**src/rtl/spi_imu_responder.sv**
```systemverilog
// SPI mode-0 responder standing in for the JB IMU: returns a status byte during
// the command byte, then streams a snapshot of nine 16-bit sensor words MSB first.
module spi_imu_responder #(
    parameter logic [7:0] STATUS_BYTE  = 8'hA5,
    parameter logic [7:0] CMD_READ_ALL = 8'h01
) (
    input  logic        clock,
    input  logic        reset,
    input  logic        ss,
    input  logic        sck,
    input  logic        mosi,
    output logic        miso,
    input  logic [15:0] roll,
    input  logic [15:0] pitch,
    input  logic [15:0] yaw,
    input  logic [15:0] roll_rate,
    input  logic [15:0] pitch_rate,
    input  logic [15:0] yaw_rate,
    input  logic [15:0] accel_x,
    input  logic [15:0] accel_y,
    input  logic [15:0] accel_z,
    output logic [7:0]  cmd,
    output logic        cmd_valid,
    output logic        frame_done,
    output logic        busy
);

    localparam int unsigned BYTE_W  = 8;
    localparam int unsigned WORD_W  = 16;
    localparam int unsigned N_WORDS = 9;
    localparam logic [4:0]  LAST_DATA_IDX = 5'd18;
    localparam logic [4:0]  SAT_IDX       = 5'd19;

    typedef enum logic [1:0] {IDLE, CMD, STREAM, FILL} state_e;

    state_e                          state_q, state_d;
    logic                            ss_meta_q, ss_sync_q, ss_dly_q;
    logic                            ss_meta_d, ss_sync_d, ss_dly_d;
    logic                            sck_meta_q, sck_sync_q, sck_dly_q;
    logic                            sck_meta_d, sck_sync_d, sck_dly_d;
    logic                            mosi_meta_q, mosi_sync_q;
    logic                            mosi_meta_d, mosi_sync_d;
    logic [BYTE_W-1:0]               rx_shift_q, rx_shift_d;
    logic [BYTE_W-1:0]               tx_shift_q, tx_shift_d;
    logic [2:0]                      bit_cnt_q, bit_cnt_d;
    logic [4:0]                      byte_idx_q, byte_idx_d;
    logic                            rise_seen_q, rise_seen_d;
    logic [N_WORDS-1:0][WORD_W-1:0]  snap_q, snap_d;
    logic [BYTE_W-1:0]               cmd_q, cmd_d;
    logic                            cmd_valid_q, cmd_valid_d;
    logic                            frame_done_q, frame_done_d;
    logic                            busy_q, busy_d;
    logic                            miso_q, miso_d;

    logic                            ss_fall, ss_rise, sck_rise, sck_fall;
    logic [BYTE_W-1:0]               rx_byte;
    logic [WORD_W-1:0]               cur_word;
    logic [BYTE_W-1:0]               stream_byte;

    assign ss_fall  = ss_dly_q & ~ss_sync_q;
    assign ss_rise  = ~ss_dly_q & ss_sync_q;
    assign sck_rise = ~sck_dly_q & sck_sync_q;
    assign sck_fall = sck_dly_q & ~sck_sync_q;
    assign rx_byte  = {rx_shift_q[6:0], mosi_sync_q};

    // Data byte k (1..18) is selected by byte_idx = k-1; roll sits in the top word.
    always_comb begin
        case (byte_idx_q[4:1])
            4'd0:    cur_word = snap_q[8];
            4'd1:    cur_word = snap_q[7];
            4'd2:    cur_word = snap_q[6];
            4'd3:    cur_word = snap_q[5];
            4'd4:    cur_word = snap_q[4];
            4'd5:    cur_word = snap_q[3];
            4'd6:    cur_word = snap_q[2];
            4'd7:    cur_word = snap_q[1];
            default: cur_word = snap_q[0];
        endcase
        stream_byte = byte_idx_q[0] ? cur_word[7:0] : cur_word[15:8];
    end

    always_comb begin
        state_d      = state_q;
        ss_meta_d    = ss;
        ss_sync_d    = ss_meta_q;
        ss_dly_d     = ss_sync_q;
        sck_meta_d   = sck;
        sck_sync_d   = sck_meta_q;
        sck_dly_d    = sck_sync_q;
        mosi_meta_d  = mosi;
        mosi_sync_d  = mosi_meta_q;
        rx_shift_d   = rx_shift_q;
        tx_shift_d   = tx_shift_q;
        bit_cnt_d    = bit_cnt_q;
        byte_idx_d   = byte_idx_q;
        rise_seen_d  = rise_seen_q;
        snap_d       = snap_q;
        cmd_d        = cmd_q;
        cmd_valid_d  = 1'b0;
        frame_done_d = 1'b0;

        // Deselect overrides any coincident sck edge and drops the partial byte.
        if (ss_rise) begin
            state_d    = IDLE;
            tx_shift_d = '0;
            rx_shift_d = '0;
            bit_cnt_d  = '0;
        end else begin
            case (state_q)
                IDLE: begin
                    if (ss_fall) begin
                        snap_d      = {roll, pitch, yaw, roll_rate, pitch_rate,
                                       yaw_rate, accel_x, accel_y, accel_z};
                        tx_shift_d  = STATUS_BYTE;
                        rx_shift_d  = '0;
                        bit_cnt_d   = '0;
                        byte_idx_d  = '0;
                        rise_seen_d = 1'b0;
                        state_d     = CMD;
                    end
                end
                default: begin
                    if (sck_rise) begin
                        rx_shift_d  = rx_byte;
                        bit_cnt_d   = bit_cnt_q + 3'd1;
                        rise_seen_d = 1'b1;
                        if (bit_cnt_q == 3'd7) begin
                            if (state_q == CMD) begin
                                cmd_d       = rx_byte;
                                cmd_valid_d = 1'b1;
                                state_d     = (rx_byte == CMD_READ_ALL) ? STREAM : FILL;
                            end else if (state_q == STREAM && byte_idx_q == LAST_DATA_IDX) begin
                                frame_done_d = 1'b1;
                                state_d      = FILL;
                            end
                        end
                    end else if (sck_fall) begin
                        if (bit_cnt_q == 3'd0 && rise_seen_q) begin
                            tx_shift_d = (state_q == STREAM) ? stream_byte : '0;
                            byte_idx_d = (byte_idx_q == SAT_IDX) ? SAT_IDX : byte_idx_q + 5'd1;
                        end else begin
                            tx_shift_d = {tx_shift_q[6:0], 1'b0};
                        end
                    end
                end
            endcase
        end

        busy_d = (state_d != IDLE);
        miso_d = (state_d != IDLE) & tx_shift_d[7];
    end

    // ss synchronisers clear to "selected" so a reset while ss is low cannot look like a new frame start.
    always_ff @(posedge clock) begin
        if (reset) begin
            state_q      <= IDLE;
            ss_meta_q    <= 1'b0;
            ss_sync_q    <= 1'b0;
            ss_dly_q     <= 1'b0;
            sck_meta_q   <= 1'b0;
            sck_sync_q   <= 1'b0;
            sck_dly_q    <= 1'b0;
            mosi_meta_q  <= 1'b0;
            mosi_sync_q  <= 1'b0;
            rx_shift_q   <= '0;
            tx_shift_q   <= '0;
            bit_cnt_q    <= '0;
            byte_idx_q   <= '0;
            rise_seen_q  <= 1'b0;
            snap_q       <= '0;
            cmd_q        <= '0;
            cmd_valid_q  <= 1'b0;
            frame_done_q <= 1'b0;
            busy_q       <= 1'b0;
            miso_q       <= 1'b0;
        end else begin
            state_q      <= state_d;
            ss_meta_q    <= ss_meta_d;
            ss_sync_q    <= ss_sync_d;
            ss_dly_q     <= ss_dly_d;
            sck_meta_q   <= sck_meta_d;
            sck_sync_q   <= sck_sync_d;
            sck_dly_q    <= sck_dly_d;
            mosi_meta_q  <= mosi_meta_d;
            mosi_sync_q  <= mosi_sync_d;
            rx_shift_q   <= rx_shift_d;
            tx_shift_q   <= tx_shift_d;
            bit_cnt_q    <= bit_cnt_d;
            byte_idx_q   <= byte_idx_d;
            rise_seen_q  <= rise_seen_d;
            snap_q       <= snap_d;
            cmd_q        <= cmd_d;
            cmd_valid_q  <= cmd_valid_d;
            frame_done_q <= frame_done_d;
            busy_q       <= busy_d;
            miso_q       <= miso_d;
        end
    end

    assign miso       = miso_q;
    assign cmd        = cmd_q;
    assign cmd_valid  = cmd_valid_q;
    assign frame_done = frame_done_q;
    assign busy       = busy_q;

endmodule

```
**config.mk**
```make
export PLATFORM = ihp-sg13g2
export DESIGN_NAME = spi_imu_responder
export DESIGN_NICKNAME = d
export VERILOG_FILES = /design/src/rtl/spi_imu_responder.sv
export SDC_FILE = /design/constraint.sdc
export NUM_CORES = 1
export LEC_CHECK = 0
export BUFFER_PORTS_ARGS = -buffer_cell sg13g2_buf_2
export CAP_MARGIN = 20
export CELL_PAD_IN_SITES_DETAIL_PLACEMENT = 0
export CELL_PAD_IN_SITES_GLOBAL_PLACEMENT = 1
export CORE_UTILIZATION = 37
export CTS_CLUSTER_SIZE = 6
export DETAILED_ROUTE_END_ITERATION = 10
export PLACE_DENSITY = 0.69
export SLEW_MARGIN = 20
export SYNTH_ARGS = -nofsm -noshare
export SYNTH_HDL_FRONTEND = slang
export SYNTH_SLANG_ARGS = --single-unit
```
**constraint.sdc**
```tcl
create_clock -name clock -period 1.7 [get_ports clock]
set_clock_uncertainty 0.15 [all_clocks]
set_input_delay 0.085 -clock clock [delete_from_list [all_inputs] [get_ports clock]]
set_output_delay 0.085 -clock clock [all_outputs]
set_load 0.05 [all_outputs]
```
=== Word-level counts from Yosys, hierarchy flattened ===
Cells that the tools add are included.

* Register bits: 190
* Input bits: 149
* Output and inout bits: 12
* Word-level logic and storage cells: 111

* $add $sub $neg: 2
* Eq/ne operators: 15
* Muxes and demuxes: 34
* Bitwise operators: 13
* Reductions and logical operators: 18

{| class="wikitable"
|+ Operator list
! kind !! count
|-
| $pmux 16 s8 || 1
|-
| $mux 8 || 8
|-
| $mux 5 || 6
|-
| $mux 7 || 3
|-
| $eq 4x3->1 const B || 4
|-
| $mux 2 || 7
|-
| $eq 5x5->1 const B || 2
|-
| $reduce_and 5->1 || 2
|-
| $mux 3 || 3
|-
| $reduce_and 3->1 || 3
|-
| $eq 4x2->1 const B || 2
|-
| $eq 8x1->1 const B || 1
|-
| $not 1->1 || 8
|-
| $reduce_bool 2->1 || 4
|-
| $mux 1 || 6
|-
| $reduce_or 6->1 || 1
|-
| $add 5x1->5 const B || 1
|-
| $and 1x1->1 || 5
|-
| $reduce_or 5->1 || 1
|-
| $eq 4x1->1 const B || 1
|-
| $logic_not 4->1 || 1
|-
| $add 3x1->3 const B || 1
|-
| $eq 3x3->1 const B || 1
|-
| $logic_not 3->1 || 1
|-
| other kinds (8) || 9
|}

=== Depth between registers and ports, before layout ===
Gate-level depths: netlist of the first run.

* Depth after elaboration: 10
* Mapped depth: 9
* Mapped depth without buffers: 6

=== Worst setup path after synthesis of the first run ===
OpenSTA, ideal clock, no wires.

* Path kind: register to register
* Start: reg state_q[1]
* End: reg byte_idx_q[2]
* Library setup time: 117 ps
* Arrival time: 1036 ps
* Required time: 1433 ps
* Path slack: 397 ps
* Stages on the path, launching flop included: 9
* Clock period less this slack: 1303 ps
* Path through: dfrbpq_1 -> or2_1 -> buf_2 -> nand3_1 -> a221oi_1 -> buf_2 -> nand3_1 -> mux2_1 -> and2_1

* Cells in the longest elaborated chain, start to end: 3
* Elaborated cells between the ends (all ways): 7

{| class="wikitable"
|+ RTL lines
! what !! line !! text
|-
| from (decl) || 36 || <nowiki>state_e state_q, state_d;</nowiki>
|-
| from (signal assigned) || 177 || <nowiki>state_q <= state_d;</nowiki>
|-
| $logic_not 2->1 * || 109 || <nowiki>case (state_q)</nowiki>
|-
| $ne 2x1->1 (no line), or another cell as far along || - ||
|-
| $reduce_and 5->1 (no line) || - ||
|-
| to (signal assigned) || 189 || <nowiki>byte_idx_q <= byte_idx_d;</nowiki>
|-
| to (decl) || 46 || <nowiki>logic [4:0] byte_idx_q, byte_idx_d;</nowiki>
|}

Mark *: on every way between the ends. The rest lies on a longest branch, timed or not.
A chain may end at the register's enable or synchronous reset.

=== Final worst setup path of the first run ===
* Start: reg state_q[1]
* End: reg snap_q[36] (netlist bit)

* Cells in the longest elaborated chain, start to end: 2

{| class="wikitable"
|+ RTL lines
! what !! line !! text
|-
| $logic_not 2->1 || 109 ||
|-
| $reduce_and 3->1 (no line) || - ||
|-
| to (signal assigned) || 191 || <nowiki>snap_q <= snap_d;</nowiki>
|-
| to (decl) || 48 || <nowiki>logic [N_WORDS-1:0][WORD_W-1:0] snap_q, snap_d;</nowiki>
|}

Every way passes these cells.

==> run summary, run 1 <==
The routed design has 43,800 um of wire. In this run, the number of DRC markers left after iteration 0 of detailed routing was 423. The logs give 63,100 um^2 for the area enclosed by the die boundary and 0 ns for the setup TNS. The kind of cell with the highest combined delay on the critical path was buffers and inverters.

The count of buffers from port buffering is 160, and the number of antenna violations at the first check in global routing is 0. The total of flip-flops plus latches after synthesis was 190; the post-synthesis cell count was 1,070. For this design the static power due to leakage is 1.47 uW. Measured along the x axis, the die boundary spans 251 um.

Sequential elements use 53.8% of the synthesized area. The slowest stage of the critical path belongs to the cell dfrbpq_1. After layout, the worst path uses 92.0% of the clock period. Wire length of the first global-routing pass: 66,300 um. In the routed design, unresolved DRC markers number 0.

Setup repair after global routing left no endpoint under its margin. The critical path contains buffers and inverters numbering 4 combined. Die outline height: 251 um. The count of filler cells inserted in the layout is 2,581, and the via count normalized by instance count is 5.36. Clock tree synthesis inserted a total of 49 buffers. Of the cells placed in the final design, the portion with a size suffix greater than 1 is 15.6%.

Total area of sequential cells: 9310 um^2. In the global route stage, Metal2 resource usage came out at 22.3%. STA classifies the critical path endpoint as a register. The logs give 1,818 for the total number of nets in the final design and 0 for the count of endpoints failing hold in the final timing report. The mean cell area of the mapped netlist is 16.2 um^2. The critical path goes through or2_1 -> nor3_2 -> buf_4 -> buf_2 -> buf_2 -> buf_1 -> nand2_1 -> a21oi_1. For the finished layout, the period the worst path requires is 1.56 ns. The worst hold path belongs to the class input port to register. The count of final setup violators is 0.

Dividing total power by cell area gives a power density of 450 nW/um^2. The H-tree depth was 5; the minimum setup slack in the final design was 0.136 ns. The netlist uses 34 different library cells. The total global routing overflow was 0. The HPWL after detailed placement is 34,600 um.

Global routing consumed, over all layers together, 9.29% of the routing resources. The library cell appearing most often on the critical path is buf_2. The checks that failed: max-fanout violations. Global-route Metal4 utilization: 0.151%. TritonCTS built the clock tree.

The run gives 640 MHz as the maximum clock frequency. The floorplan step defined a core boundary enclosing 45,600 um^2. Measured on the finished design, the core utilization comes to 53.6%.

The number of antenna diodes in the final layout is 0. Tap insertion was completed with 0 tapcells. The total via count in the routed design was 8,949. At the placement stage, the worst setup path has a slack of 0.0464 ns. Dividing the detail-routed wire length by the instance count gives 26.3 um. The tools report the required time reported for the critical path endpoint as 1.80 ns. CTS placed an instance of buf_8 at the clock tree root. For the number of max-fanout violations in the final report, the log shows 1. The congestion estimate from routability-driven global placement came to 0.548. Summing all multi-input logic gate instances after layout gives 7070 um^2. The run gives 37.9% as the initial core utilization. The worst pin sits at a relative slew slack of 90.1%. The busiest layer in global routing is Metal2. For the Metal3 wirelength from detailed routing, the log shows 20,000 um.

The tools report the total number of clock tree sinks as 190. Max-cap violations in this run came to 0. The tools report the startpoint kind of the worst setup timing path as a register. The insertion delay of the later-clocked pin in the worst-skew pair was 0.38 ns. The run gives 12.0 mV as the peak supply drop. Along the worst path, the maximum fanout reaches 8.

The number of pins with negative max-slew slack in the final report was 0. The number of warning messages in the yosys log is 1. The tools report the detailed-routed wire length on Metal4 as 985 um. The transition time at the pin with the least slew margin is 0.248 ns, and the global routing Metal3 resource utilization is 15.4%. The post-synthesis cell area was 17,300 um^2. Entering global routing, the biggest net connects 17 pins.

161 I/O pins were placed. The via count of the first global-routing pass was 9,497; the row count was 56. The arrival time at the worst endpoint is 1.66 ns. The clock input transition at the sequential cells of the worst setup and hold paths came out at 0.03 ns. The start-to-end type of the worst setup path is register to register.

From synthesis to final layout, the design area changed by 41.3%. The tools report the Metal2 wire length as 22,800 um. The flow ran to the end, but the final reports show violations. In this design, the stage delay of the slowest critical-path cell is 0.21 ns. The count of nets left with antenna violations once routing finished came out at 0. The first TritonRoute pass finished after 4 iterations. No sink is reached through more buffers than the 3 on the longest clock path.
[final timing paths]
path,endpoint,depth (start not counted),slack [ns],from
worst max-delay path,snap_q[36],8,0.14,state_q[1]
worst min register to register,mosi_sync_q,1,0.10,mosi_meta_q
worst min-delay path,sck_meta_q,3,0.09,sck
worst max register to register,snap_q[36],8,0.14,state_q[1]
[metal layers]
layer / vias up / share of wire, %
Metal5: - / 0.12
Metal4: 4 / 2.2
Metal2: 4002 / 52
Metal3: 137 / 46
Metal1: 4806 / -
[state kept, by name, indices dropped and copies added, names as in the netlist, 2 cells and up]
name and count:
cmd 8, rx_shift_q 7, tx_shift_q 8, state_q 2, byte_idx_q 5, snap_q 144, bit_cnt_q 3
[cells in the final DEF, fill, tap and decap left out, types with 16 or more instances in the layout]
cell	instances
mux2_1	30
nor2b_1	22
a221oi_1	22
buf_8	42
nand2_1	321
tiehi	190
buf_2	180
nor2_1	36
buf_16	16
o21ai_1	22
a22oi_1	28
and2_1	26
dlygate4sd3_1	148
buf_1	103
dfrbpq_1	190
a21oi_1	183
nand3_1	18
[synth_stat cells]
master	instances	area [um^2]
a21o_1	1	12.7
buf_8	7	165
buf_1	42	305
mux2_1	30	544
and4_1	3	43.5
buf_4	7	102
a22oi_1	28	304
nor3_1	11	99.8
nand4_1	7	76.2
nand2b_1	11	99.8
tiehi	1	7.26
nand3_1	18	163
or2_1	6	54.4
mux4_1	2	76.2
and2_1	26	236
nor2b_2	6	76.2
nand2_2	2	21.8
nand2b_2	2	29.0
dfrbpq_1	190	9310
o21ai_1	22	200
nor2b_1	22	200
nor4_1	4	43.5
or4_1	2	29.0
nand3b_1	5	63.5
buf_2	33	299
nor2_1	36	261
a21oi_1	183	1660
a221oi_1	22	319
nand2_1	321	2330
nor2_2	2	21.8
or3_1	5	63.5
inv_1	11	59.9
xnor2_1	1	14.5
or3_2	1	14.5
[metrics by stage]
stage               cell area (um^2)  instances  total power, uW  hold WS [ns]
floorplan                      18700       1259             6420        0.0251
global placement               20500       1468             6630        0.0913
detailed placement             20500       1469             6630        0.0908
CTS                            24400       1668            11000        0.0577
global route                   24500       1669            11300        0.0471
finish                         24500       1669            11000        0.0886
[report_power, final]
group	internal, uW	total, uW	switching [uW]
Clock	2800	4200	1410
Sequential	6150	6190	35.7
Combinational	349	602	253
Total	9300	11000	1700
[area by class of cell]
type	instances	share of cell area, %
multi-input combinational	779	28.9
clock buffer	49	6.15
tie	190	5.64
timing repair buffer	448	21.0
inverter	11	0.245
sequential	190	38.1
clock inverter	2	0.0445
[kinds of logic (layout without fill, tap and decap cells)]
family,count (synthesis),count (layout),synth area share [%]
AO/OA/AOI/OAI,256,256,14.4
buffers and inverters,100,510,5.38
AND/OR/NAND/NOR,490,490,22.7
multiplexers,32,32,3.59
XOR/XNOR,1,1,0.0839
flip-flops,190,190,53.8
other,1,190,0.0419
[worst register-to-register path: cells and delay by family, from the launching register on]
family	cells	stage delay [ns]
buf+inv	4	0.56
compound gates	1	0.08
simple gates	3	0.43
flops	1	0.21
[timing repair]
| item | in CTS | in global routing |
|---|---|---|
| endpoints found under the setup margin | 0 | 9 |
| resized for setup | 0 | 2 |
| hold buffers | 148 | 0 |
| endpoints found under the hold margin | 153 | 0 |
| setup buffers | 0 | 1 |
No activity file was read; power rests on OpenSTA's default activity.
==> inputs of run 2 (changes only) <==
CORE_ASPECT_RATIO = 2   (was default)
==> run 2 against run 1 <==
Against the previous run:
- critical path type unchanged
- highest routed layer is now Metal4
- first-iteration DRC count rose by 40%
- maximum frequency down 1.5%
- power rose by 15%
- the run still ends with max-fanout violations unresolved
- cell count increased by 0.66%
- global-route usage up 0.32 points
- setup slack worse by 0.024 ns
==> run summary, run 2 (synthesized netlist as in run 1, its figures left out) <==
The library cell used most frequently in the layout, excluding fill and tap cells, is nand2_1. The total number of clock tree sinks was 190 (unchanged). The worst register-to-register path begins at byte_idx_q[2]. The number of cells on the worst hold path is 1 (-2).

The initial core utilization was 37.5% (-0.44 points); the Metal2 wire length was 26,800 um (+17%). The class of the most critical hold timing path was register to register. The run gives 25,300 um^2 (+3.4%) as the post-route cell area.

The worst hold path begins at sck_meta_q. The via count normalized by instance count came out at 5.53 (+3.2%). TritonCTS built the clock tree.

The final period utilization was 93.4% (+1.4 points); the H-tree depth was 5 (unchanged). Maximum clock frequency: 630 MHz (-1.5%). The weighted congestion reported at the end of routability-driven placement came out at 0.528 (-3.7%).

The transition time at the pin with the least slew margin is 0.344 ns (+0.0961 ns). The logs give 2,595 (+0.54%) for the count of filler cells inserted in the layout and 5 (+1) for the first-pass iteration count of the detailed router. The tools report the worst hold endpoint as sck_dly_d. The run gives 1.47 uW (-0.21%) as the static power due to leakage. The worst slew margin relative to its limit is 86.3% (-3.8 points).

The tools report the clock tree root driver cell as buf_16. The run gives 0 (unchanged) as the well tap count. The setup slack of the worst register-to-register path was 0.11 ns (-0.02 ns).

In this run the critical register-to-register path is captured at tx_shift_q[2]. For the required time reported for the critical path endpoint, the log shows 1.72 ns (-0.08 ns). The setup TNS was 0 ns (unchanged); the count of endpoints failing hold in the final timing report was 0 (unchanged). The count of buffers from port buffering was 160 (unchanged); the peak supply drop was 16.2 mV (+35%). The count of final setup violators was 0 (unchanged); the Metal3 wirelength from detailed routing was 16,600 um (-17%).

Wire length of the first global-routing pass: 67,700 um (+2.1%). The worst setup path is of the register to register kind. The number of nets still failing antenna checks after routing is 0 (unchanged), and the die outline height is 341 um (+36%). The checks that failed: max-fanout violations. The number of pins with negative max-slew slack in the final report was 0 (unchanged).

For the DRC violation count after routing, the log shows 0 (unchanged). The tools report the area of the placeable core as 46,200 um^2 (+1.2%). The run gives 12,600 uW (+15%) as the post-route total power.

The half-perimeter wire length after placement was 37,200 um (+7.4%); the routed length per placed instance was 27.5 um (+4.7%). The number of clock buffers inserted by TritonCTS came out at 49 (unchanged). The flow ran to the end, but the final reports show violations. The post-placement cell area was 20,600 um^2 (+0.51%). The logs give 0 (unchanged) for the antenna cell count and 1.61 ns (-0.05 ns) for the arrival time at the worst endpoint.

The logs give 0 (unchanged) for the number of maximum-capacitance constraint violations and 3 (unchanged) for the deepest clock path buffer count. The detailed-route wire length is 46,200 um (+5.4%), and the count of cells along the worst register-to-register path is 8 (unchanged). The number of antenna violations at the first check in global routing was 0 (unchanged); the total number of nets in the final design was 1,829 (+0.61%). Via count of the first global-routing pass: 9,428 (-0.73%). The largest driver fanout on the critical path was 8 (unchanged). For the total global routing overflow, the log shows 0 (unchanged). The number of max-fanout violations in the final report came out at 1 (unchanged). The worst setup path is launched from a register. The clock input transition at the sequential cells of the worst setup and hold paths was 0.02 ns (about the same). Setup repair after global routing left no endpoint under its margin. The number of violations reported at the end of detailed-routing iteration 0 is 591 (+40%), and the row count is 80 (+43%).

Register ranked first by flip-flop count: snap_q. The total via count in the routed design is 9,298 (+3.9%), and the clock period minus final worst setup slack is 1.59 ns (+0.0243 ns). STA classifies the critical path endpoint as a register. The area enclosed by the die boundary is 64,000 um^2 (+1.5%), and the detailed-routed wire length on Metal4 is 2770 um (+180%). The flip-flop count of the largest register after layout is 144 (unchanged), and the proportion of layout cells with a drive suffix above 1 is 15.6% (+0.017 points). In the layout the commonest cells are nand2_1 (321), tiehi (190), dfrbpq_1 (189). Global routing usage summed across all routing layers: 9.61% (+0.32 points). The run gives 0.30 ns (-0.08 ns) as the insertion delay of the later-clocked pin in the worst-skew pair.

The power density over the cells is 499 nW/um^2 (+11%), and the area growth from synthesis to layout is 46.1%. For the maximum number of pins on one net before global-route repair, the log shows 17 (unchanged). The boundary pin count came out at 161 (unchanged). The die extent in x was 188 um (-25%).
[run 2: metal layers]
layer   track usage [%]  up-vias  share of wire, %
Metal4            0.539        0               6.0
Metal3             12.1      277                36
Metal2             27.7     4199                58
Metal5                0        -                 0
Metal1                -     4822                 -
[run 2: layout make-up]
type	instances	area [um^2]	area share [%]
Clock buffer	49	2220	8.79
Clock inverter	2	10.9	0.0431
Inverter	11	59.9	0.237
Multi-Input combinational cell	779	7070	27.9
Sequential cell	190	9310	36.8
Tie cell	190	1380	5.45
Timing Repair Buffer	459	5230	20.7
[run 2: power breakdown]
part	total, uW	switching [uW]	internal [uW]
Combinational	607	256	351
Clock	5790	1620	4180
Sequential	6200	38.7	6160
Total	12600	1910	10700
[run 2: critical path: stages, from the launching register on]
cell	delay, ns
dfrbpq_1	0.25
buf_8	0.13
buf_8	0.08
buf_1	0.13
and2_1	0.11
a221oi_1	0.28
nor2b_1	0.18
or3_1	0.09
a21oi_1	0.05
[run 2: how the worst max path moves through the flow]
stage / startpoint / endpoint / slack (ns) / cells past startpoint
final: byte_idx_q[2] / tx_shift_q[2] / 0.11 / 8
after floorplan: state_q[1] / byte_idx_q[2] / 0.40 / 8
after detailed placement: state_q[1] / snap_q[107] / 0.003 / 7
after CTS: state_q[1] / snap_q[107] / 0.003 / 7
after global routing: state_q[1] / snap_q[107] / 0.01 / 7
after global placement: state_q[1] / snap_q[107] / 0.03 / 7
[run 2: timing repair]
| item | CTS | global route |
|---|---|---|
| hold endpoints to repair | 157 | 0 |
| resized for setup | 0 | 2 |
| hold buffers | 148 | 0 |
| setup buffers | 0 | 2 |
| endpoints found under the setup margin | 0 | 12 |
[run 2: stage by stage]
| step | hold slack, ns | worst slack (ns) | instances | utilization (%) |
|---|---|---|---|---|
| 4_1_cts | 0.117 | 0.00303 | 1678 | 54.7 |
| 6_report | 0.130 | 0.112 | 1680 | 54.8 |
| 3_3_place_gp | 0.0906 | 0.0297 | 1479 | 44.6 |
| 5_1_grt | 0.125 | 0.0142 | 1680 | 54.8 |
| 3_5_place_dp | 0.0957 | 0.00337 | 1479 | 44.6 |
| 2_1_floorplan | 0.0251 | 0.397 | 1259 | - |
==> inputs of run 3 (changes only) <==
CELL_PAD_IN_SITES_DETAIL_PLACEMENT = 1   (was 0)
PLACE_DENSITY = 0.72   (was 0.69)
clock period = 1.4 ns   (was 1.7 ns; I/O delays follow)
==> run 3 against run 2 <==
Against the previous run:
- the flow finishes with violations (max-fanout violations, negative setup slack)
- flip-flop and latch count stayed put
- setup slack got worse by 0.19 ns
- first-iteration DRC count rose by 18%
- critical path depth did not move
- power is 23% higher
- global-route usage increased by 1.6 points
- register-to-register slack worse by 0.19 ns
- non-clock buffer count grew 71
- final area increased by 7.3%
- critical path type unchanged
- largest cell class unchanged
- largest power group unchanged
==> run summary, run 3 (synthesized netlist as in run 1, its figures left out) <==
TritonCTS built the clock tree. The arrival time at the worst endpoint was 1.50 ns (-0.11 ns); the largest driver fanout on the critical path was 8 (unchanged). The DRC violation count after routing is 0 (unchanged).

The maximum number of pins on one net before global-route repair is 17 (unchanged). The run gives -0.08 ns (-0.19 ns) as the setup slack of the worst register-to-register path. The initial core utilization came out at 37.5% (unchanged).

In this run the clock root is driven by a buf_16. The number of cells on the worst hold path is 1 (unchanged). The run gives 55,000 um (+19%) as the detailed-route wire length.

The static power due to leakage is 1.24 uW (-16%), and the number of nets still failing antenna checks after routing is 0 (unchanged). The tools report the wire length of the first global-routing pass as 79,600 um (+17%). The tools report the startpoint kind of the worst setup timing path as a register. The maximum clock frequency was 675 MHz (+7.1%); the number of violations reported at the end of detailed-routing iteration 0 was 696 (+18%). The insertion delay of the later-clocked pin in the worst-skew pair came out at 0.30 ns (about the same).

The total number of clock tree sinks was 190 (unchanged); the well tap count was 0 (unchanged). The deepest clock path buffer count came out at 3 (unchanged). Relative to the synthesized area, the layout overhead comes to 56.7%. The via count normalized by instance count was 5.72 (+3.4%); the number of pins with negative max-slew slack in the final report was 0 (unchanged). The worst setup slack after placement is -0.151 ns (-0.154 ns). Via count of the first global-routing pass: 10,400 (+9.9%). The checks that failed: max-fanout violations, negative setup slack.

Setup repair after global routing could not meet its margin everywhere. The area of the placeable core came out at 46,200 um^2 (unchanged). The logs give -0.706 ns (-0.706 ns) for the setup TNS and 1,751 (+4.2%) for the final cell count without fillers.

Required time reported for the critical path endpoint: 1.42 ns (-0.30 ns). The endpoint identified for the worst register-to-register timing path is tx_shift_q[5]. The global routing usage summed across all routing layers is 11.2% (+1.6 points), and the number of antenna violations at the first check in global routing is 0 (unchanged). The register ranked first by flip-flop count is snap_q. The half-perimeter wire length after placement was 39,700 um (+6.8%); the boundary pin count was 161 (unchanged).

The worst setup path is captured at a register. The power density over the cells was 571 nW/um^2 (+15%). The number of maximum-capacitance constraint violations was 0 (unchanged); the first-pass iteration count of the detailed router was 5 (unchanged). The startpoint of the most critical hold path is mosi_meta_q. The final hold slack is 0.125 ns (-0.00470 ns). The proportion of layout cells with a drive suffix above 1 was 25.7% (+10 points).

Antenna cell count: 0 (unchanged). The row count is 80 (unchanged). The most common cell after layout, fill and taps aside is nand2_1. The run gives 0 (unchanged) as the total global routing overflow. Count of cells along the worst register-to-register path: 8 (unchanged). The count of buffers from port buffering is 160 (unchanged), and the routed length per placed instance is 31.4 um (+14%).

The die extent in x is 188 um (unchanged). The tools report the count of final setup violators as 21 (+21). The area enclosed by the die boundary was 64,000 um^2 (unchanged). The logs give 10,000 (+7.7%) for the total via count in the routed design and 0 (unchanged) for the count of endpoints failing hold in the final timing report.

For the minimum setup slack in the final design, the log shows -0.0823 ns (-0.194 ns). The clock period minus final worst setup slack was 1.48 ns (-0.106 ns); the clock input transition at the sequential cells of the worst setup and hold paths was 0.02 ns (about the same). The final period utilization was 106% (+12 points). The transition time at the pin with the least slew margin came out at 0.286 ns (-0.0583 ns). Leaving out fill and tap cells, the most frequent cells in the layout are nand2_1 (269), buf_2 (195), tiehi (190).

The number of clock buffers inserted by TritonCTS is 49 (unchanged), and the weighted congestion reported at the end of routability-driven placement is 0.528 (about the same). The worst hold path belongs to the class register to register. For the worst slew margin relative to its limit, the log shows 88.6% (+2.3 points). The placed instance count was 1,518 (+2.6%); the H-tree depth was 5 (unchanged). The start-to-end type of the worst setup path was register to register. The flow ran to the end, but the final reports show violations. The peak supply drop is 22.5 mV (+39%). The die outline height is 341 um (unchanged). The run gives 1 (unchanged) as the number of max-fanout violations in the final report. The worst register-to-register path begins at byte_idx_q[3]. For the total number of nets in the final design, the log shows 1,900 (+3.9%). The worst hold path terminates at mosi_sync_q. The flip-flop count of the largest register after layout works out to 144 (unchanged).
## run 3: changes by cell type in the layout (fill, tap and decap cells not counted), sizes merged
cell	before	now
buf	360	431
## run 3: what timing repair did
item / 4_1_cts / 5_1_grt
endpoints found under the hold margin: 159 / 0
hold buffers: 148 / 0
gates resized for setup: 29 / 201
endpoints found under the setup margin: 136 / 144
setup buffers: 12 / 23
pin swaps: 11 / 48
## run 3: power breakdown
| group | internal [uW] | total (uW) | switching (uW) |
|---|---|---|---|
| clock network | 5070 | 7090 | 2020 |
| logic | 479 | 858 | 379 |
| registers | 7490 | 7530 | 48.4 |
| total | 13000 | 15500 | 2440 |
## run 3: cell type report
class | instances | area, um^2
Sequential cell | 190 | 9320
Fill cell | 2989 | 19000
Clock buffer | 49 | 2220
Timing Repair Buffer | 530 | 6570
Clock inverter | 2 | 10.9
Multi-Input combinational cell | 779 | 7550
Inverter | 11 | 65.3
Tie cell | 190 | 1380
## run 3: stage by stage
stage          utilization [%]  total power (uW)  instance area (um^2)
2_1_floorplan                -              7800                 18700
3_3_place_gp              45.6              8070                 21000
3_5_place_dp              45.6              8080                 21000
4_1_cts                   56.2             15400                 25900
5_1_grt                   58.8             15800                 27100
6_report                  58.8             15500                 27100
## run 3: worst max-delay path, cell delays in order (launching register included)
cell and delay (ns):
dfrbpq_2 0.22, buf_8 0.11, buf_8 0.08, and2_2 0.11, a22oi_1 0.08, a221oi_1 0.28, or3_1 0.15, nand3_1 0.08
a21oi_1 0.09
## run 3: layer usage
metal	part of all wire (%)	global-route usage, %	wire (um)
Metal4	8.0	1.61	4410
Metal3	33	13.0	18300
Metal5	0	0	0
Metal2	59	32.7	32200
## run 3: how the worst max path moves through the flow
stage | start | end | slack [ns] | cells after the start
after detailed placement | byte_idx_q[1] | tx_shift_q[5] | -0.15 | 8
after CTS | state_q[1] | byte_idx_q[2] | -0.06 | 7
after global placement | byte_idx_q[1] | tx_shift_q[6] | -0.10 | 8
after floorplan | state_q[1] | byte_idx_q[2] | 0.1 | 8
final | byte_idx_q[3] | tx_shift_q[5] | -0.08 | 8
after global routing | sck_dly_q | byte_idx_q[2] | -0.13 | 7
